**config.mk**
```make
export PLATFORM = asap7
export DESIGN_NAME = packetizer_ta_arb_flat
export DESIGN_NICKNAME = d
export VERILOG_FILES = /design/src/rtl/packetizer_ta_arb_if.sv /design/src/rtl/packetizer_ta_arb.sv /design/src/flat_wrapper.sv
export SDC_FILE = /design/constraint.sdc
export NUM_CORES = 1
export LEC_CHECK = 0
export BUFFER_PORTS_ARGS = -buffer_cell BUFx4_ASAP7_75t_R
export CORE_ASPECT_RATIO = 1.75
export CORE_MARGIN = 0.5
export CORE_UTILIZATION = 49
export CORNER = WC
export CTS_BUF_LIST = BUFx16f_ASAP7_75t_R
export DETAILED_ROUTE_END_ITERATION = 12
export GPL_TIMING_DRIVEN = 0
export MAX_ROUTING_LAYER = M5
export PLACE_DENSITY = 0.78
export SETUP_SLACK_MARGIN = 5.0
export SLEW_MARGIN = 20
export SYNTH_ARGS = -nofsm -noshare
export SYNTH_HDL_FRONTEND = slang
export SYNTH_SLANG_ARGS = --single-unit
```
**constraint.sdc**
```tcl
# times in ps, capacitances in fF
create_clock -name clk -period 540 [get_ports clk]
set_input_delay 27 -clock clk [delete_from_list [all_inputs] [get_ports clk]]
set_output_delay 27 -clock clk [all_outputs]
set_load 0.5 [all_outputs]
```
**src/rtl/packetizer_ta_arb_if.sv**
```systemverilog
// Requester, packetizer and response-return signals of the round-robin tag arbiter.
// The arbiter binds to the slave modport; the requester/packetizer side binds to master.
interface packetizer_ta_arb_if #(
  parameter int NUM_REQ          = 4,
  parameter int ADDRESS_WIDTH    = 4,
  parameter int VC_ADDRESS_WIDTH = 1,
  parameter int WIDTH_IN         = 12,
  parameter int WIDTH_TAG        = 8
) ();

  logic [NUM_REQ*WIDTH_IN-1:0]         req_data_in;
  logic [NUM_REQ*ADDRESS_WIDTH-1:0]    req_dst_in;
  logic [NUM_REQ*VC_ADDRESS_WIDTH-1:0] req_vc_in;
  logic [NUM_REQ-1:0]                  req_valid_in;
  logic [NUM_REQ-1:0]                  req_ready_out;

  logic [WIDTH_IN-1:0]                 pk_data_out;
  logic [ADDRESS_WIDTH-1:0]            pk_dst_out;
  logic [VC_ADDRESS_WIDTH-1:0]         pk_vc_out;
  logic [WIDTH_TAG-1:0]                pk_tag_out;
  logic                                pk_valid_out;
  logic                                pk_ready_in;

  logic                                ret_valid_in;
  logic [WIDTH_TAG-1:0]                ret_tag_in;
  logic                                err_underflow;

  modport slave (
    input  req_data_in, req_dst_in, req_vc_in, req_valid_in,
    input  pk_ready_in, ret_valid_in, ret_tag_in,
    output req_ready_out,
    output pk_data_out, pk_dst_out, pk_vc_out, pk_tag_out, pk_valid_out,
    output err_underflow
  );

  modport master (
    output req_data_in, req_dst_in, req_vc_in, req_valid_in,
    output pk_ready_in, ret_valid_in, ret_tag_in,
    input  req_ready_out,
    input  pk_data_out, pk_dst_out, pk_vc_out, pk_tag_out, pk_valid_out,
    input  err_underflow
  );

endinterface

```
**src/rtl/packetizer_ta_arb.sv**
```systemverilog
// Round-robin arbiter and tag scheduler feeding one tag-appending packetizer.
// Tags are {per-requester sequence, requester id}; per-requester credits return via ret_tag_in.
module packetizer_ta_arb #(
  parameter int NUM_REQ          = 4,
  parameter int ADDRESS_WIDTH    = 4,
  parameter int VC_ADDRESS_WIDTH = 1,
  parameter int WIDTH_IN         = 12,
  parameter int WIDTH_TAG        = 8,
  parameter int MAX_OUTSTANDING  = 4
) (
  input  logic               clk,
  input  logic               rst,
  packetizer_ta_arb_if.slave bus
);

  localparam int ID_W  = $clog2(NUM_REQ);
  localparam int SEQ_W = WIDTH_TAG - ID_W;
  localparam int CNT_W = $clog2(MAX_OUTSTANDING + 1);

  typedef logic [ID_W-1:0]  id_t;
  typedef logic [SEQ_W-1:0] seq_t;
  typedef logic [CNT_W-1:0] cnt_t;

  typedef struct packed {
    logic [WIDTH_IN-1:0]         data;
    logic [ADDRESS_WIDTH-1:0]    dst;
    logic [VC_ADDRESS_WIDTH-1:0] vc;
    logic [WIDTH_TAG-1:0]        tag;
  } word_t;

  // Architectural state
  word_t        out_q;
  logic         out_valid_q;
  cnt_t         outstanding_q [NUM_REQ];
  seq_t         seq_q         [NUM_REQ];
  id_t          last_grant_q;
  logic         err_q;

  // Combinational decisions
  logic               loadable;
  logic               load;
  logic               grant_found;
  id_t                grant_id;
  id_t                ret_id;
  logic               underflow_hit;
  logic [NUM_REQ-1:0] eligible;
  logic [NUM_REQ-1:0] grant_onehot;
  logic [NUM_REQ-1:0] inc;
  logic [NUM_REQ-1:0] dec;
  word_t              load_word;

  // The holding register can take a new word when empty or when its word leaves this cycle.
  assign loadable = !out_valid_q || bus.pk_ready_in;

  // NOTE: every always_comb output gets a default before any branch, so no path can infer a latch.
  always_comb begin
    eligible = '0;
    for (int i = 0; i < NUM_REQ; i++) begin
      eligible[i] = bus.req_valid_in[i] && (outstanding_q[i] < cnt_t'(MAX_OUTSTANDING));
    end
  end

  // Search from last_grant+1; the id-width truncation supplies the modulo-NUM_REQ wrap.
  always_comb begin
    grant_found = 1'b0;
    grant_id    = '0;
    for (int off = 1; off <= NUM_REQ; off++) begin
      if (!grant_found && eligible[id_t'(int'(last_grant_q) + off)]) begin
        grant_found = 1'b1;
        grant_id    = id_t'(int'(last_grant_q) + off);
      end
    end
  end

  // No accept is offered while reset is asserted, so nothing is consumed on a reset edge.
  always_comb begin
    grant_onehot = '0;
    if (!rst && loadable && grant_found) begin
      grant_onehot[grant_id] = 1'b1;
    end
  end

  assign bus.req_ready_out = grant_onehot;
  assign load              = |(bus.req_valid_in & grant_onehot);

  always_comb begin
    load_word      = '0;
    load_word.data = bus.req_data_in[int'(grant_id)*WIDTH_IN +: WIDTH_IN];
    load_word.dst  = bus.req_dst_in[int'(grant_id)*ADDRESS_WIDTH +: ADDRESS_WIDTH];
    load_word.vc   = bus.req_vc_in[int'(grant_id)*VC_ADDRESS_WIDTH +: VC_ADDRESS_WIDTH];
    load_word.tag  = {seq_q[grant_id], grant_id};
  end

  // Only the id field of a returned tag matters for credit accounting.
  assign ret_id        = bus.ret_tag_in[ID_W-1:0];
  assign underflow_hit = bus.ret_valid_in && (outstanding_q[ret_id] == '0);

  logic unused_ret_seq;
  assign unused_ret_seq = ^bus.ret_tag_in[WIDTH_TAG-1:ID_W];

  // A return against an empty counter is flagged and otherwise ignored.
  always_comb begin
    inc = '0;
    dec = '0;
    for (int i = 0; i < NUM_REQ; i++) begin
      inc[i] = load && (grant_id == id_t'(i));
      dec[i] = bus.ret_valid_in && (ret_id == id_t'(i)) && (outstanding_q[i] != '0);
    end
  end

  // NOTE: sequential state uses non-blocking assignments so every flop samples pre-edge values.
  // NOTE: the counter and sequence arrays are small flop banks holding live credit state, not
  // RAM, so they are reset along with everything else.
  always_ff @(posedge clk) begin
    if (rst) begin
      out_q        <= '0;
      out_valid_q  <= 1'b0;
      last_grant_q <= id_t'(NUM_REQ - 1);
      err_q        <= 1'b0;
      for (int i = 0; i < NUM_REQ; i++) begin
        outstanding_q[i] <= '0;
        seq_q[i]         <= '0;
      end
    end else begin
      if (load) begin
        out_q                  <= load_word;
        out_valid_q            <= 1'b1;
        last_grant_q           <= grant_id;
        seq_q[grant_id]        <= seq_q[grant_id] + 1'b1;
      end else if (out_valid_q && bus.pk_ready_in) begin
        out_valid_q <= 1'b0;
      end

      for (int i = 0; i < NUM_REQ; i++) begin
        if (inc[i] && !dec[i]) begin
          outstanding_q[i] <= outstanding_q[i] + 1'b1;
        end else if (dec[i] && !inc[i]) begin
          outstanding_q[i] <= outstanding_q[i] - 1'b1;
        end
      end

      if (underflow_hit) begin
        err_q <= 1'b1;
      end
    end
  end

  assign bus.pk_data_out   = out_q.data;
  assign bus.pk_dst_out    = out_q.dst;
  assign bus.pk_vc_out     = out_q.vc;
  assign bus.pk_tag_out    = out_q.tag;
  assign bus.pk_valid_out  = out_valid_q;
  assign bus.err_underflow = err_q;

endmodule

```
**src/flat_wrapper.sv**
```systemverilog
// flat-port wrapper written by rule: the top's interface ports become plain ports
module packetizer_ta_arb_flat 
#(
  parameter int NUM_REQ          = 4,
  parameter int ADDRESS_WIDTH    = 4,
  parameter int VC_ADDRESS_WIDTH = 1,
  parameter int WIDTH_IN         = 12,
  parameter int WIDTH_TAG        = 8,
  parameter int MAX_OUTSTANDING  = 4
)
  (clk, rst, bus_req_data_in, bus_req_dst_in, bus_req_vc_in, bus_req_valid_in, bus_pk_ready_in, bus_ret_valid_in, bus_ret_tag_in, bus_req_ready_out, bus_pk_data_out, bus_pk_dst_out, bus_pk_vc_out, bus_pk_tag_out, bus_pk_valid_out, bus_err_underflow);
  packetizer_ta_arb_if #(.NUM_REQ(NUM_REQ), .ADDRESS_WIDTH(ADDRESS_WIDTH), .VC_ADDRESS_WIDTH(VC_ADDRESS_WIDTH), .WIDTH_IN(WIDTH_IN), .WIDTH_TAG(WIDTH_TAG)) bus_i ();
  input  logic clk;
  input  logic rst;
  input wire logic [$bits(bus_i.req_data_in)-1:0] bus_req_data_in;
  input wire logic [$bits(bus_i.req_dst_in)-1:0] bus_req_dst_in;
  input wire logic [$bits(bus_i.req_vc_in)-1:0] bus_req_vc_in;
  input wire logic [$bits(bus_i.req_valid_in)-1:0] bus_req_valid_in;
  input wire logic [$bits(bus_i.pk_ready_in)-1:0] bus_pk_ready_in;
  input wire logic [$bits(bus_i.ret_valid_in)-1:0] bus_ret_valid_in;
  input wire logic [$bits(bus_i.ret_tag_in)-1:0] bus_ret_tag_in;
  output wire logic [$bits(bus_i.req_ready_out)-1:0] bus_req_ready_out;
  output wire logic [$bits(bus_i.pk_data_out)-1:0] bus_pk_data_out;
  output wire logic [$bits(bus_i.pk_dst_out)-1:0] bus_pk_dst_out;
  output wire logic [$bits(bus_i.pk_vc_out)-1:0] bus_pk_vc_out;
  output wire logic [$bits(bus_i.pk_tag_out)-1:0] bus_pk_tag_out;
  output wire logic [$bits(bus_i.pk_valid_out)-1:0] bus_pk_valid_out;
  output wire logic [$bits(bus_i.err_underflow)-1:0] bus_err_underflow;
  assign bus_i.req_data_in = bus_req_data_in;
  assign bus_i.req_dst_in = bus_req_dst_in;
  assign bus_i.req_vc_in = bus_req_vc_in;
  assign bus_i.req_valid_in = bus_req_valid_in;
  assign bus_i.pk_ready_in = bus_pk_ready_in;
  assign bus_i.ret_valid_in = bus_ret_valid_in;
  assign bus_i.ret_tag_in = bus_ret_tag_in;
  assign bus_req_ready_out = bus_i.req_ready_out;
  assign bus_pk_data_out = bus_i.pk_data_out;
  assign bus_pk_dst_out = bus_i.pk_dst_out;
  assign bus_pk_vc_out = bus_i.pk_vc_out;
  assign bus_pk_tag_out = bus_i.pk_tag_out;
  assign bus_pk_valid_out = bus_i.pk_valid_out;
  assign bus_err_underflow = bus_i.err_underflow;
  packetizer_ta_arb #(.NUM_REQ(NUM_REQ), .ADDRESS_WIDTH(ADDRESS_WIDTH), .VC_ADDRESS_WIDTH(VC_ADDRESS_WIDTH), .WIDTH_IN(WIDTH_IN), .WIDTH_TAG(WIDTH_TAG), .MAX_OUTSTANDING(MAX_OUTSTANDING)) u_core (.clk(clk), .rst(rst), .bus(bus_i));
endmodule
```
==> Flow_metrics.wiki, run 1 <==
{| class="wikitable"
! Metric !! Value
|-
| Clock transition at path regs || 15 ps
|-
| Pre-CTS setup slack || -70.93 ps
|-
| Die X || 9.090 um
|-
| Switching Power || 0.1581 mW
|-
| Critical path depth in cells || 9
|-
| Top post-synthesis cells by area || DFFHQNx1_ASAP7_75t_R 34%, AND2x2_ASAP7_75t_R 6.2%, AO22x1_ASAP7_75t_R 5.8%, AO21x1_ASAP7_75t_R 5.5%, OA21x2_ASAP7_75t_R 4.7%
|-
| DRT iter0 DRCs || 72
|-
| Largest stage delay, worst path || 96 ps
|-
| Standard cell core area || 113.0 um2
|-
| H-tree depth || 3
|-
| Number of buffers and inverters on the critical path || 2
|-
| Setup CP Type || reg -> reg
|-
| Die extent in y || 15.16 um
|-
| Unrepaired setup endpoints after global routing || yes
|-
| Count of buffers inserted at the top-level ports || 107
|-
| Gate count of the mapped netlist || 453
|-
| Share of power burned in registers || 0.308
|-
| Highest clock rate || 1856 MHz
|-
| Period utilisation layout || 0.9977
|-
| Setup Viol. Count Final || 0
|-
| TritonRoute pass-1 iters || 4
|-
| First-pass GRT wire length || 2.183 mm
|-
| Required time reported for the critical path endpoint || 597 ps
|-
| Run status || finished, final reports clean
|-
| Syn Nets || 537
|-
| TritonCTS clock tree || built
|-
| Number of distinct library cell variants in the gate-level netlist after synthesis || 35
|-
| Number of global-route vias before repair || 4801
|-
| Highest-delay cell along the critical path || DFFHQNx1_ASAP7_75t_R
|-
| Register-to-Register Setup Slack || 1 ps
|-
| Average wire per cell in the routed design || 2.010 um
|-
| CTS root buffer || BUFx16f_ASAP7_75t_R
|-
| First element of the critical path || u_core.outstanding_q[1][2]
|-
| Worst Max-Slew Pin Slew || 119.3 ps
|-
| Number of endpoints with negative hold slack in the final report || 0
|-
| Count of inserted antenna diode cells || 0
|-
| Detailed-placement wirelength estimate || 1.065 mm
|-
| Standard-cell row count || 52
|-
| Lkg Pwr || 1040 nW
|-
| Maximum clock path buffer count || 2
|-
| Pin count of the biggest net entering global routing || 13
|-
| Post-route antenna net violation count || 0
|-
| Final total power || 0.5492 mW
|-
| Internal power || 0.3900 mW
|-
| Area of the die || 137.8 um2
|-
| Placer Congestion || 0.5937
|-
| Starting density of the core || 0.4969
|-
| Worst slew margin relative to its limit || 0.6273
|-
| Sequential area share after synthesis || 0.3377
|-
| Number of sinks on the clock net || 65
|-
| Maximum fanout along the worst path || 5
|-
| Number of warnings issued by yosys || 1
|-
| Slew Viols, Final || 0
|-
| Critical path destination || u_core.seq_q[2][5]
|-
| Kind of cell adding the most delay to the critical path || compound AO/OA/AOI/OAI gates
|-
| Final min period || 538.8 ps
|-
| Synth Cell Area || 56.13 um2
|-
| Worst Setup Slack, final || 1.216 ps
|-
| Worst IR drop on VDD || 2.556 mV
|-
| DRC violation count after routing || 0
|-
| Sw Share || 0.2879
|-
| Count of hold-fix buffers inserted at cts || 0
|-
| Synthesized area divided by synthesized cell count || 0.1239 um2
|-
| Drt total wl || 1.411 mm
|-
| Count of state elements after synthesis || 65
|-
| Critical Path Source Type || flip-flop
|-
| Startpoint of the most critical register-to-register path || u_core.outstanding_q[1][2]
|-
| Proportion of power drawn by the clock network || 0.334
|-
| Total routing resource utilization after global routing || 0.1673
|-
| Area added between synthesis and finish || 37.77%
|-
| Maximum capacitance violations || 0
|-
| Arrival time at the worst endpoint || 596 ps
|-
| Vias per Instance || 6.741
|-
| Count of boundary I/O pins || 115
|-
| Ordered cell list for the critical path || AOI22x1 -> OA221x2 -> BUFx6f -> AND2x4 -> OR3x1 -> AO222x2 -> OR3x1 -> BUFx3 -> AO31x2
|-
| Worst-skew pair later-pin latency || 65 ps
|-
| Crit end category || flip-flop
|-
| Final layout net count || 677
|-
| Final worst clock skew || 5.315 ps
|-
| Cell type with the largest total area after synthesis || DFFHQNx1_ASAP7_75t_R
|-
| Share of final-layout standard cells stronger than drive strength 1 || 0.4732
|-
| Via total after detailed routing || 4732
|-
| Synth top area share || 0.3377
|-
| Cell mode on critical path || OR3x1_ASAP7_75t_R
|-
| Total congestion overflow || 0
|-
| Cell area power density || 7102 nW/um2
|-
| Logic pwr share || 0.358
|-
| Number of clock buffers inserted by TritonCTS || 9
|-
| Hold WC Path Type || in -> reg
|-
| Endpoint of the worst-slack reg-to-reg timing path || u_core.seq_q[2][5]
|-
| Depth of the worst register-to-register path || 9
|}
## layer usage
layer,part of all wire,vias to the layer above,track usage,routed length (um)
M7,0,-,-,0
M6,0,0,-,0
M5,0.049,0,0.04935,69
M4,0.082,81,0.02389,116
M3,0.57,276,0.3107,803
M2,0.30,2513,0.2268,422
M1,-,1862,-,-
## worst min-delay path: stages
cell and delay [ps]:
BUFx4_ASAP7_75t_R 28, OA211x2_ASAP7_75t_R 37, NOR2x1_ASAP7_75t_R 13
## placed cells by master (no fill, tap or decap), drive strengths merged, types with 23 or more instances in the layout
cell      n
OA21     26
NOR2     24
AND2     40
BUF     173
INV      60
DFFHQN   65
AO21     35
AO22     26
NAND2    23
## stage by stage
stage	setup TNS, ps	hold WS (ps)	instances	utilization	instance area (um2)
detailed placement	-1416	80.36	664	0.6204	70.09
global route	-41.50	19.65	702	0.6846	77.33
floorplan	0	56.49	453	-	56.13
CTS	0	20.12	698	0.6775	76.53
global placement	-1190	78.50	664	0.6204	70.09
finish	0	21.65	702	0.6846	77.33
## power groups by stage
stage | clock, mW | combinational [mW] | sequential, mW
3_3_place_gp | 0 | 0.176 | 0.171
5_1_grt | 0.188 | 0.205 | 0.170
6_report | 0.183 | 0.197 | 0.169
4_1_cts | 0.184 | 0.190 | 0.169
3_5_place_dp | 0 | 0.178 | 0.172
2_1_floorplan | 0 | 0.134 | 0.170
## what timing repair did
item / 4_1_cts / 5_1_grt
cloned: 0 / 1
resized for setup: 22 / 14
hold endpoints to repair: 0 / 0
pin swaps: 8 / 13
setup buffers: 18 / 4
setup endpoints to repair: 47 / 27
## state kept, by name, summed over array words and instances, names as in the netlist, 2 cells and up
register and flops:
u_core.bus.pk_data_out 12, u_core.bus.pk_dst_out 4, u_core.bus.pk_tag_out 8, u_core.last_grant_q 2
u_core.outstanding_q 12, u_core.seq_q 24
## worst min path at each step
| stage | from | to | slack (ps) | cells after the start |
|---|---|---|---|---|
| finish | bus_pk_ready_in | u_core.bus.pk_valid_out | 22 | 3 |
| global route | bus_pk_ready_in | u_core.bus.pk_valid_out | 20 | 3 |
| CTS | bus_pk_ready_in | u_core.bus.pk_valid_out | 20 | 3 |
| detailed placement | u_core.bus.err_underflow | u_core.bus.err_underflow | 80 | 1 |
| global placement | u_core.bus.err_underflow | u_core.bus.err_underflow | 79 | 1 |
| floorplan | bus_ret_valid_in | u_core.bus.err_underflow | 56 | 3 |
## synth_stat cells
cell,instances
OA222x2_ASAP7_75t_R,4
AO222x2_ASAP7_75t_R,1
NAND2x1_ASAP7_75t_R,23
OA221x2_ASAP7_75t_R,1
AND2x2_ASAP7_75t_R,40
NOR2x1_ASAP7_75t_R,24
AOI21x1_ASAP7_75t_R,9
AOI221x1_ASAP7_75t_R,1
NOR3x1_ASAP7_75t_R,2
OR4x1_ASAP7_75t_R,2
AO221x1_ASAP7_75t_R,15
OR3x1_ASAP7_75t_R,22
OA21x2_ASAP7_75t_R,26
AO21x1_ASAP7_75t_R,35
AND4x1_ASAP7_75t_R,1
AND3x1_ASAP7_75t_R,13
BUFx6f_ASAP7_75t_R,2
XNOR2x2_ASAP7_75t_R,3
AO31x2_ASAP7_75t_R,4
XOR2x2_ASAP7_75t_R,1
INVx1_ASAP7_75t_R,57
NAND3x1_ASAP7_75t_R,1
AOI211x1_ASAP7_75t_R,3
OR5x1_ASAP7_75t_R,1
OA22x2_ASAP7_75t_R,1
BUFx2_ASAP7_75t_R,24
AOI22x1_ASAP7_75t_R,2
OAI21x1_ASAP7_75t_R,22
BUFx3_ASAP7_75t_R,5
OR2x2_ASAP7_75t_R,5
DFFHQNx1_ASAP7_75t_R,65
AO22x1_ASAP7_75t_R,25
AO32x1_ASAP7_75t_R,2
OA211x2_ASAP7_75t_R,10
AO22x2_ASAP7_75t_R,1
## cell type report
type,count,area (um2)
sequential,65,18.95
timing repair buffer,130,12.89
fill,609,35.63
buffer,30,2.931
clock inverter,3,0.2041
inverter,57,2.566
clock buffer,13,4.170
multi-input combinational,300,32.59
tap,104,3.033
## cells by family (layout without fill, tap and decap cells)
logic type	count (synthesis)	after routing	share of synthesized area
AO/OA/AOI/OAI	162	162	0.3483
XOR/XNOR	4	4	0.01143
buffers and inverters	88	233	0.08857
flip-flops	65	65	0.3377
AND/OR/NAND/NOR	134	134	0.2140
(Power assumes the default switching activity.)
==> run 2: changes to the inputs <==
BUFFER_PORTS_ARGS = unset   (was -buffer_cell BUFx4_ASAP7_75t_R)
CORE_UTILIZATION = 50   (was 49)
DONT_BUFFER_PORTS = 1   (was unset)
PLACE_DENSITY = 0.7   (was 0.78)
==> Flow_metrics.wiki, run 2 (same netlist as run 1, synthesis figures left out) <==
{| class="wikitable"
! Metric !! Value
|-
| Highest-delay cell along the critical path || DFFHQNx1_ASAP7_75t_R
|-
| Number of sinks on the clock net || 65
|-
| Total routing resource utilization after global routing || 0.1549
|-
| Maximum fanout along the worst path || 5
|-
| Highest clock rate || 1851 MHz
|-
| Setup Viol. Count Final || 1
|-
| Final worst clock skew || 5.516 ps
|-
| H-tree depth || 3
|-
| Worst slew margin relative to its limit || 0.6159
|-
| Flip-flop count of the largest register, all copies and words added || 24
|-
| Fill cell instance count of the final layout || 611
|-
| Cell area power density || 7451 nW/um2
|-
| Required time reported for the critical path endpoint || 598 ps
|-
| Area added between synthesis and finish || 16.34%
|-
| Period utilisation layout || 1.000
|-
| Post-route antenna net violation count || 0
|-
| Kind of cell adding the most delay to the critical path || compound AO/OA/AOI/OAI gates
|-
| Register-to-Register Setup Slack || -0.2 ps
|-
| Dpl cells || 555
|-
| Maximum clock path buffer count || 2
|-
| Vias per Instance || 7.224
|-
| Clock transition at path regs || 15 ps
|-
| Largest stage delay, worst path || 97 ps
|-
| Crit end category || flip-flop
|-
| Drt total wl || 1.288 mm
|-
| Placer Congestion || 0.6059
|-
| Post-layout util || 0.5974
|-
| Worst Setup Slack, final || -0.2298 ps
|-
| Count of non-filler cells in the finished layout || 595
|-
| Maximum capacitance violations || 0
|-
| Number of clock buffers inserted by TritonCTS || 9
|-
| Via total after detailed routing || 4298
|-
| Count of inserted antenna diode cells || 0
|-
| Total congestion overflow || 0
|-
| Lkg Pwr || 791.0 nW
|-
| Share of final-layout standard cells stronger than drive strength 1 || 0.3611
|-
| Hold Worst Slack || 2.093 ps
|-
| Final min period || 540.2 ps
|-
| Leading cell types in the layout, fill and taps excluded || 65 x DFFHQNx1_ASAP7_75t_R, 53 x INVx1_ASAP7_75t_R, 40 x AND2x2_ASAP7_75t_R, 38 x BUFx2_ASAP7_75t_R, 34 x AO21x1_ASAP7_75t_R
|-
| Cell mode on critical path || OR3x1_ASAP7_75t_R
|-
| Sequential standard cell area || 18.95 um2
|-
| Violations in the final reports || setup timing
|-
| Slew Viols, Final || 0
|-
| Setup CP Type || reg -> reg
|-
| Detailed-placement wirelength estimate || 961.8 um
|-
| First-pass GRT wire length || 1.967 mm
|-
| Starting density of the core || 0.5135
|-
| Number of global-route vias before repair || 4084
|-
| Worst Max-Slew Pin Slew || 122.9 ps
|-
| Average wire per cell in the routed design || 2.165 um
|-
| Count of boundary I/O pins || 115
|-
| Standard-cell row count || 51
|-
| Worst IR drop on VDD || 2.048 mV
|-
| Area of the die || 135.3 um2
|-
| Final layout net count || 572
|-
| Most common cell after layout, fill and taps aside || DFFHQNx1_ASAP7_75t_R
|-
| CTS root buffer || BUFx16f_ASAP7_75t_R
|-
| Run status || complete, but fails checks
|-
| Hold WC Path Type || in -> reg
|-
| Area occupied by multi-input gates || 32.51 um2
|-
| Critical Path Source Type || flip-flop
|-
| Worst-skew pair later-pin latency || 66 ps
|-
| Number of endpoints with negative hold slack in the final report || 0
|-
| TritonRoute pass-1 iters || 5
|-
| Number of buffers and inverters on the critical path || 2
|-
| DRC violation count after routing || 0
|-
| Post-route standard cell area excluding fillers || 65.30 um2
|-
| Register with the most flip-flops || u_core.seq_q
|-
| Setup total negative slack || -0.2298 ps
|-
| Pin count of the biggest net entering global routing || 12
|-
| Arrival time at the worst endpoint || 599 ps
|-
| Ordered cell list for the critical path || AOI22x1 -> OA221x2 -> BUFx6f -> OR3x1 -> AO21x1 -> AO222x2 -> OR3x1 -> BUFx3 -> AO31x2
|-
| Unrepaired setup endpoints after global routing || yes
|-
| TritonCTS clock tree || built
|-
| Die extent in y || 15.02 um
|-
| Standard cell core area || 109.3 um2
|-
| DP Area || 59.11 um2
|-
| DRT iter0 DRCs || 84
|-
| Die X || 9.009 um
|-
| Count of buffers inserted at the top-level ports || 0
|}
## run 2: changes by cell type in the layout (fill, tap and decap cells not counted), moves of 2 or more
cell,before,now
BUFx4_ASAP7_75t_R,107,0
BUFx2_ASAP7_75t_R,34,38
BUFx4f_ASAP7_75t_R,0,4
BUFx6f_ASAP7_75t_R,10,6
INVx2_ASAP7_75t_R,4,8
BUFx16f_ASAP7_75t_R,13,10
AND2x2_ASAP7_75t_R,38,40
AND2x4_ASAP7_75t_R,2,0
## run 2: final timing paths
check	start	to	cells after the start
worst max-delay path	u_core.outstanding_q[1][2]	u_core.seq_q[2][5]	9
worst min-delay path	bus_req_data_in[18]	u_core.bus.pk_data_out[6]	2
worst max register to register	u_core.outstanding_q[1][2]	u_core.seq_q[2][5]	9
worst min register to register	u_core.bus.err_underflow	u_core.bus.err_underflow	1
## run 2: power breakdown
part           switching (mW)  internal (mW)  total, mW
sequential             0.0152          0.154      0.169
clock                  0.0512          0.101      0.153
combinational          0.0827         0.0815      0.165
## run 2: area by class of cell
class,instances,share of cell area
timing repair buffer,25,0.03103
clock buffer,10,0.04912
buffer,30,0.04130
inverter,57,0.03907
clock inverter,6,0.005805
sequential,65,0.2902
multi-input combinational,300,0.4979
tap,102,0.04555
## run 2: layer usage
metal | track usage | up-vias | routed length (um)
M2 | 0.2260 | 2285 | 419
M6 | - | 0 | 0
M5 | 0.04881 | 0 | 70
M3 | 0.2627 | 287 | 666
M1 | - | 1652 | -
M7 | - | - | 0
M4 | 0.03692 | 74 | 132
## run 2: timing repair
action                                  CTS  global route
pin swaps                                12            12
hold endpoints to repair                  2             2
endpoints found under the setup margin   45            25
hold buffers                              2             2
setup buffers                            19             1
cloned                                    1             0
resized for setup                        14             9
## run 2: stage by stage
step           setup WS (ps)  total power [mW]
3_5_place_dp          -72.47            0.3226
3_3_place_gp          -66.28            0.3212
4_1_cts                5.433            0.4848
6_report             -0.2298            0.4866
2_1_floorplan          4.767            0.3038
5_1_grt               -9.474            0.5002
==> run 3: changes to the inputs <==
SKIP_CTS_REPAIR_TIMING = 1   (was unset)
==> Flow_metrics.wiki, run 3 (same netlist as run 1, synthesis figures left out) <==
{| class="wikitable"
! Metric !! Value
|-
| Vias per Instance || 7.070
|-
| Detailed-placement wirelength estimate || 961.8 um
|-
| Final min period || 543.2 ps
|-
| First-pass GRT wire length || 1.918 mm
|-
| Maximum fanout along the worst path || 5
|-
| Switching Power || 0.1492 mW
|-
| CTS root buffer || BUFx16f_ASAP7_75t_R
|-
| Register with the most flip-flops || u_core.seq_q
|-
| Highest clock rate || 1841 MHz
|-
| Drt total wl || 1.280 mm
|-
| Count of buffers inserted at the top-level ports || 0
|-
| Critical path destination || u_core.seq_q[2][5]
|-
| Hold WC Path Type || in -> reg
|-
| Arrival time at the worst endpoint || 588 ps
|-
| Standard-cell row count || 51
|-
| Fill cell instance count of the final layout || 610
|-
| Cell area power density || 7463 nW/um2
|-
| Worst Setup Slack, final || -3.165 ps
|-
| Final layout net count || 573
|-
| Launch point of the worst hold path || bus_req_data_in[15]
|-
| Area of the die || 135.3 um2
|-
| Share of final-layout standard cells stronger than drive strength 1 || 0.3583
|-
| Worst IR drop on VDD || 2.185 mV
|-
| Setup Viol. Count Final || 3
|-
| Slew Viols, Final || 0
|-
| DRT iter0 DRCs || 70
|-
| Sw Share || 0.3056
|-
| Worst-skew pair later-pin latency || 66 ps
|-
| Final worst clock skew || 5.864 ps
|-
| Number of sinks on the clock net || 65
|-
| Standard cell core area || 109.3 um2
|-
| Dpl cells || 555
|-
| Internal power || 0.3383 mW
|-
| Flip-flop count of the largest register, all copies and words added || 24
|-
| Via total after detailed routing || 4214
|-
| Post-route antenna net violation count || 0
|-
| Maximum capacitance violations || 0
|-
| Crit end category || flip-flop
|-
| First element of the critical path || u_core.outstanding_q[1][2]
|-
| H-tree depth || 3
|-
| TritonCTS clock tree || built
|-
| Endpoint of the worst-slack reg-to-reg timing path || u_core.seq_q[2][5]
|-
| Area added between synthesis and finish || 16.57%
|-
| Total congestion overflow || 0
|-
| Run status || complete, but fails checks
|-
| Die extent in y || 15.02 um
|-
| Proportion of power drawn by the clock network || 0.313
|-
| Depth of the worst register-to-register path || 9
|-
| Period utilisation layout || 1.006
|-
| Leading cell types in the layout, fill and taps excluded || 65 x DFFHQNx1_ASAP7_75t_R, 53 x INVx1_ASAP7_75t_R, 39 x AND2x2_ASAP7_75t_R, 38 x BUFx2_ASAP7_75t_R, 35 x AO21x1_ASAP7_75t_R
|-
| Count of non-filler cells in the finished layout || 596
|-
| Average wire per cell in the routed design || 2.148 um
|-
| Worst Max-Slew Pin Slew || 122.7 ps
|-
| Share of power burned in registers || 0.346
|-
| Required time reported for the critical path endpoint || 584 ps
|-
| Setup CP Type || reg -> reg
|-
| Number of clock buffers inserted by TritonCTS || 9
|-
| TritonRoute pass-1 iters || 3
|-
| Post-layout util || 0.5986
|-
| Register-to-Register Setup Slack || -3 ps
|-
| Worst slew margin relative to its limit || 0.6166
|-
| DRC violation count after routing || 0
|-
| Maximum clock path buffer count || 2
|-
| Count of boundary I/O pins || 115
|-
| Total routing resource utilization after global routing || 0.1513
|-
| Critical Path Source Type || flip-flop
|-
| Pin count of the biggest net entering global routing || 12
|-
| Violations in the final reports || setup timing
|-
| Count of inserted antenna diode cells || 0
|-
| Starting density of the core || 0.5135
|-
| Number of endpoints with negative hold slack in the final report || 0
|-
| Lkg Pwr || 794.8 nW
|-
| Die X || 9.009 um
|-
| Startpoint of the most critical register-to-register path || u_core.outstanding_q[1][2]
|-
| Number of global-route vias before repair || 4002
|-
| Most common cell after layout, fill and taps aside || DFFHQNx1_ASAP7_75t_R
|-
| Clock transition at path regs || 15 ps
|-
| Placer Congestion || 0.6059
|-
| Logic pwr share || 0.341
|-
| Unrepaired setup endpoints after global routing || yes
|}
==> run 3: cell count changes in the layout (fill, tap and decap cells not counted), sizes merged <==
cell,delta
BUF,+1
==> run 3: through the flow <==
step | total power, mW | instance area, um2 | TNS [ps] | hold slack [ps] | worst slack (ps)
2_1_floorplan | 0.3038 | 56.13 | 0 | 56.49 | 4.767
3_5_place_dp | 0.3226 | 59.11 | -1211 | 58.34 | -72.47
3_3_place_gp | 0.3212 | 59.11 | -1075 | 58.61 | -66.28
4_1_cts | 0.4741 | 62.69 | -1349 | -10.86 | -79.39
6_report | 0.4883 | 65.44 | -4.952 | 2.532 | -3.165
5_1_grt | 0.5020 | 65.44 | -27.39 | -0.9851 | -8.689
==> run 3: worst max-delay path, stage by stage (launching register included) <==
cell and delay [ps]:
DFFHQNx1_ASAP7_75t_R 101, AOI22x1_ASAP7_75t_R 40, OA221x2_ASAP7_75t_R 74, BUFx6f_ASAP7_75t_R 37, OR3x1_ASAP7_75t_R 46, AO21x1_ASAP7_75t_R 40
AO222x2_ASAP7_75t_R 75, OAI21x1_ASAP7_75t_R 40, BUFx3_ASAP7_75t_R 37, AO31x2_ASAP7_75t_R 30
==> run 3: layout make-up <==
cell class / instances / area, um2 / share of cell area
Clock buffer: 10 / 3.208 / 0.04902
Sequential cell: 65 / 18.95 / 0.2897
Tap cell: 102 / 2.974 / 0.04545
Clock inverter: 6 / 0.3791 / 0.005793
Buffer: 30 / 2.770 / 0.04234
Multi-Input combinational cell: 300 / 32.50 / 0.4967
Inverter: 57 / 2.552 / 0.03899
Timing Repair Buffer: 26 / 2.100 / 0.03209
==> run 3: per-layer routing <==
| layer | vias up | wire length (um) | track usage |
|---|---|---|---|
| M7 | - | 0 | - |
| M6 | 0 | 0 | - |
| M5 | 0 | 68 | 0.04912 |
| M4 | 68 | 122 | 0.03723 |
| M3 | 230 | 659 | 0.2560 |
| M2 | 2262 | 429 | 0.2190 |
| M1 | 1654 | - | - |
==> run 3: power by group through the flow <==
stage | logic [mW] | registers, mW | clock network [mW]
floorplan | 0.134 | 0.170 | 0
global placement | 0.150 | 0.171 | 0
detailed placement | 0.151 | 0.172 | 0
CTS | 0.151 | 0.169 | 0.153
global route | 0.174 | 0.170 | 0.158
finish | 0.166 | 0.169 | 0.153
==> run 3: how the worst min path moves through the flow <==
stage	end	depth (start not counted)
2_1_floorplan	u_core.bus.err_underflow	3
5_1_grt	u_core.bus.pk_data_out[6]	2
3_5_place_dp	u_core.bus.pk_valid_out	2
4_1_cts	u_core.bus.pk_valid_out	2
3_3_place_gp	u_core.bus.pk_valid_out	2
6_report	u_core.bus.pk_data_out[3]	2
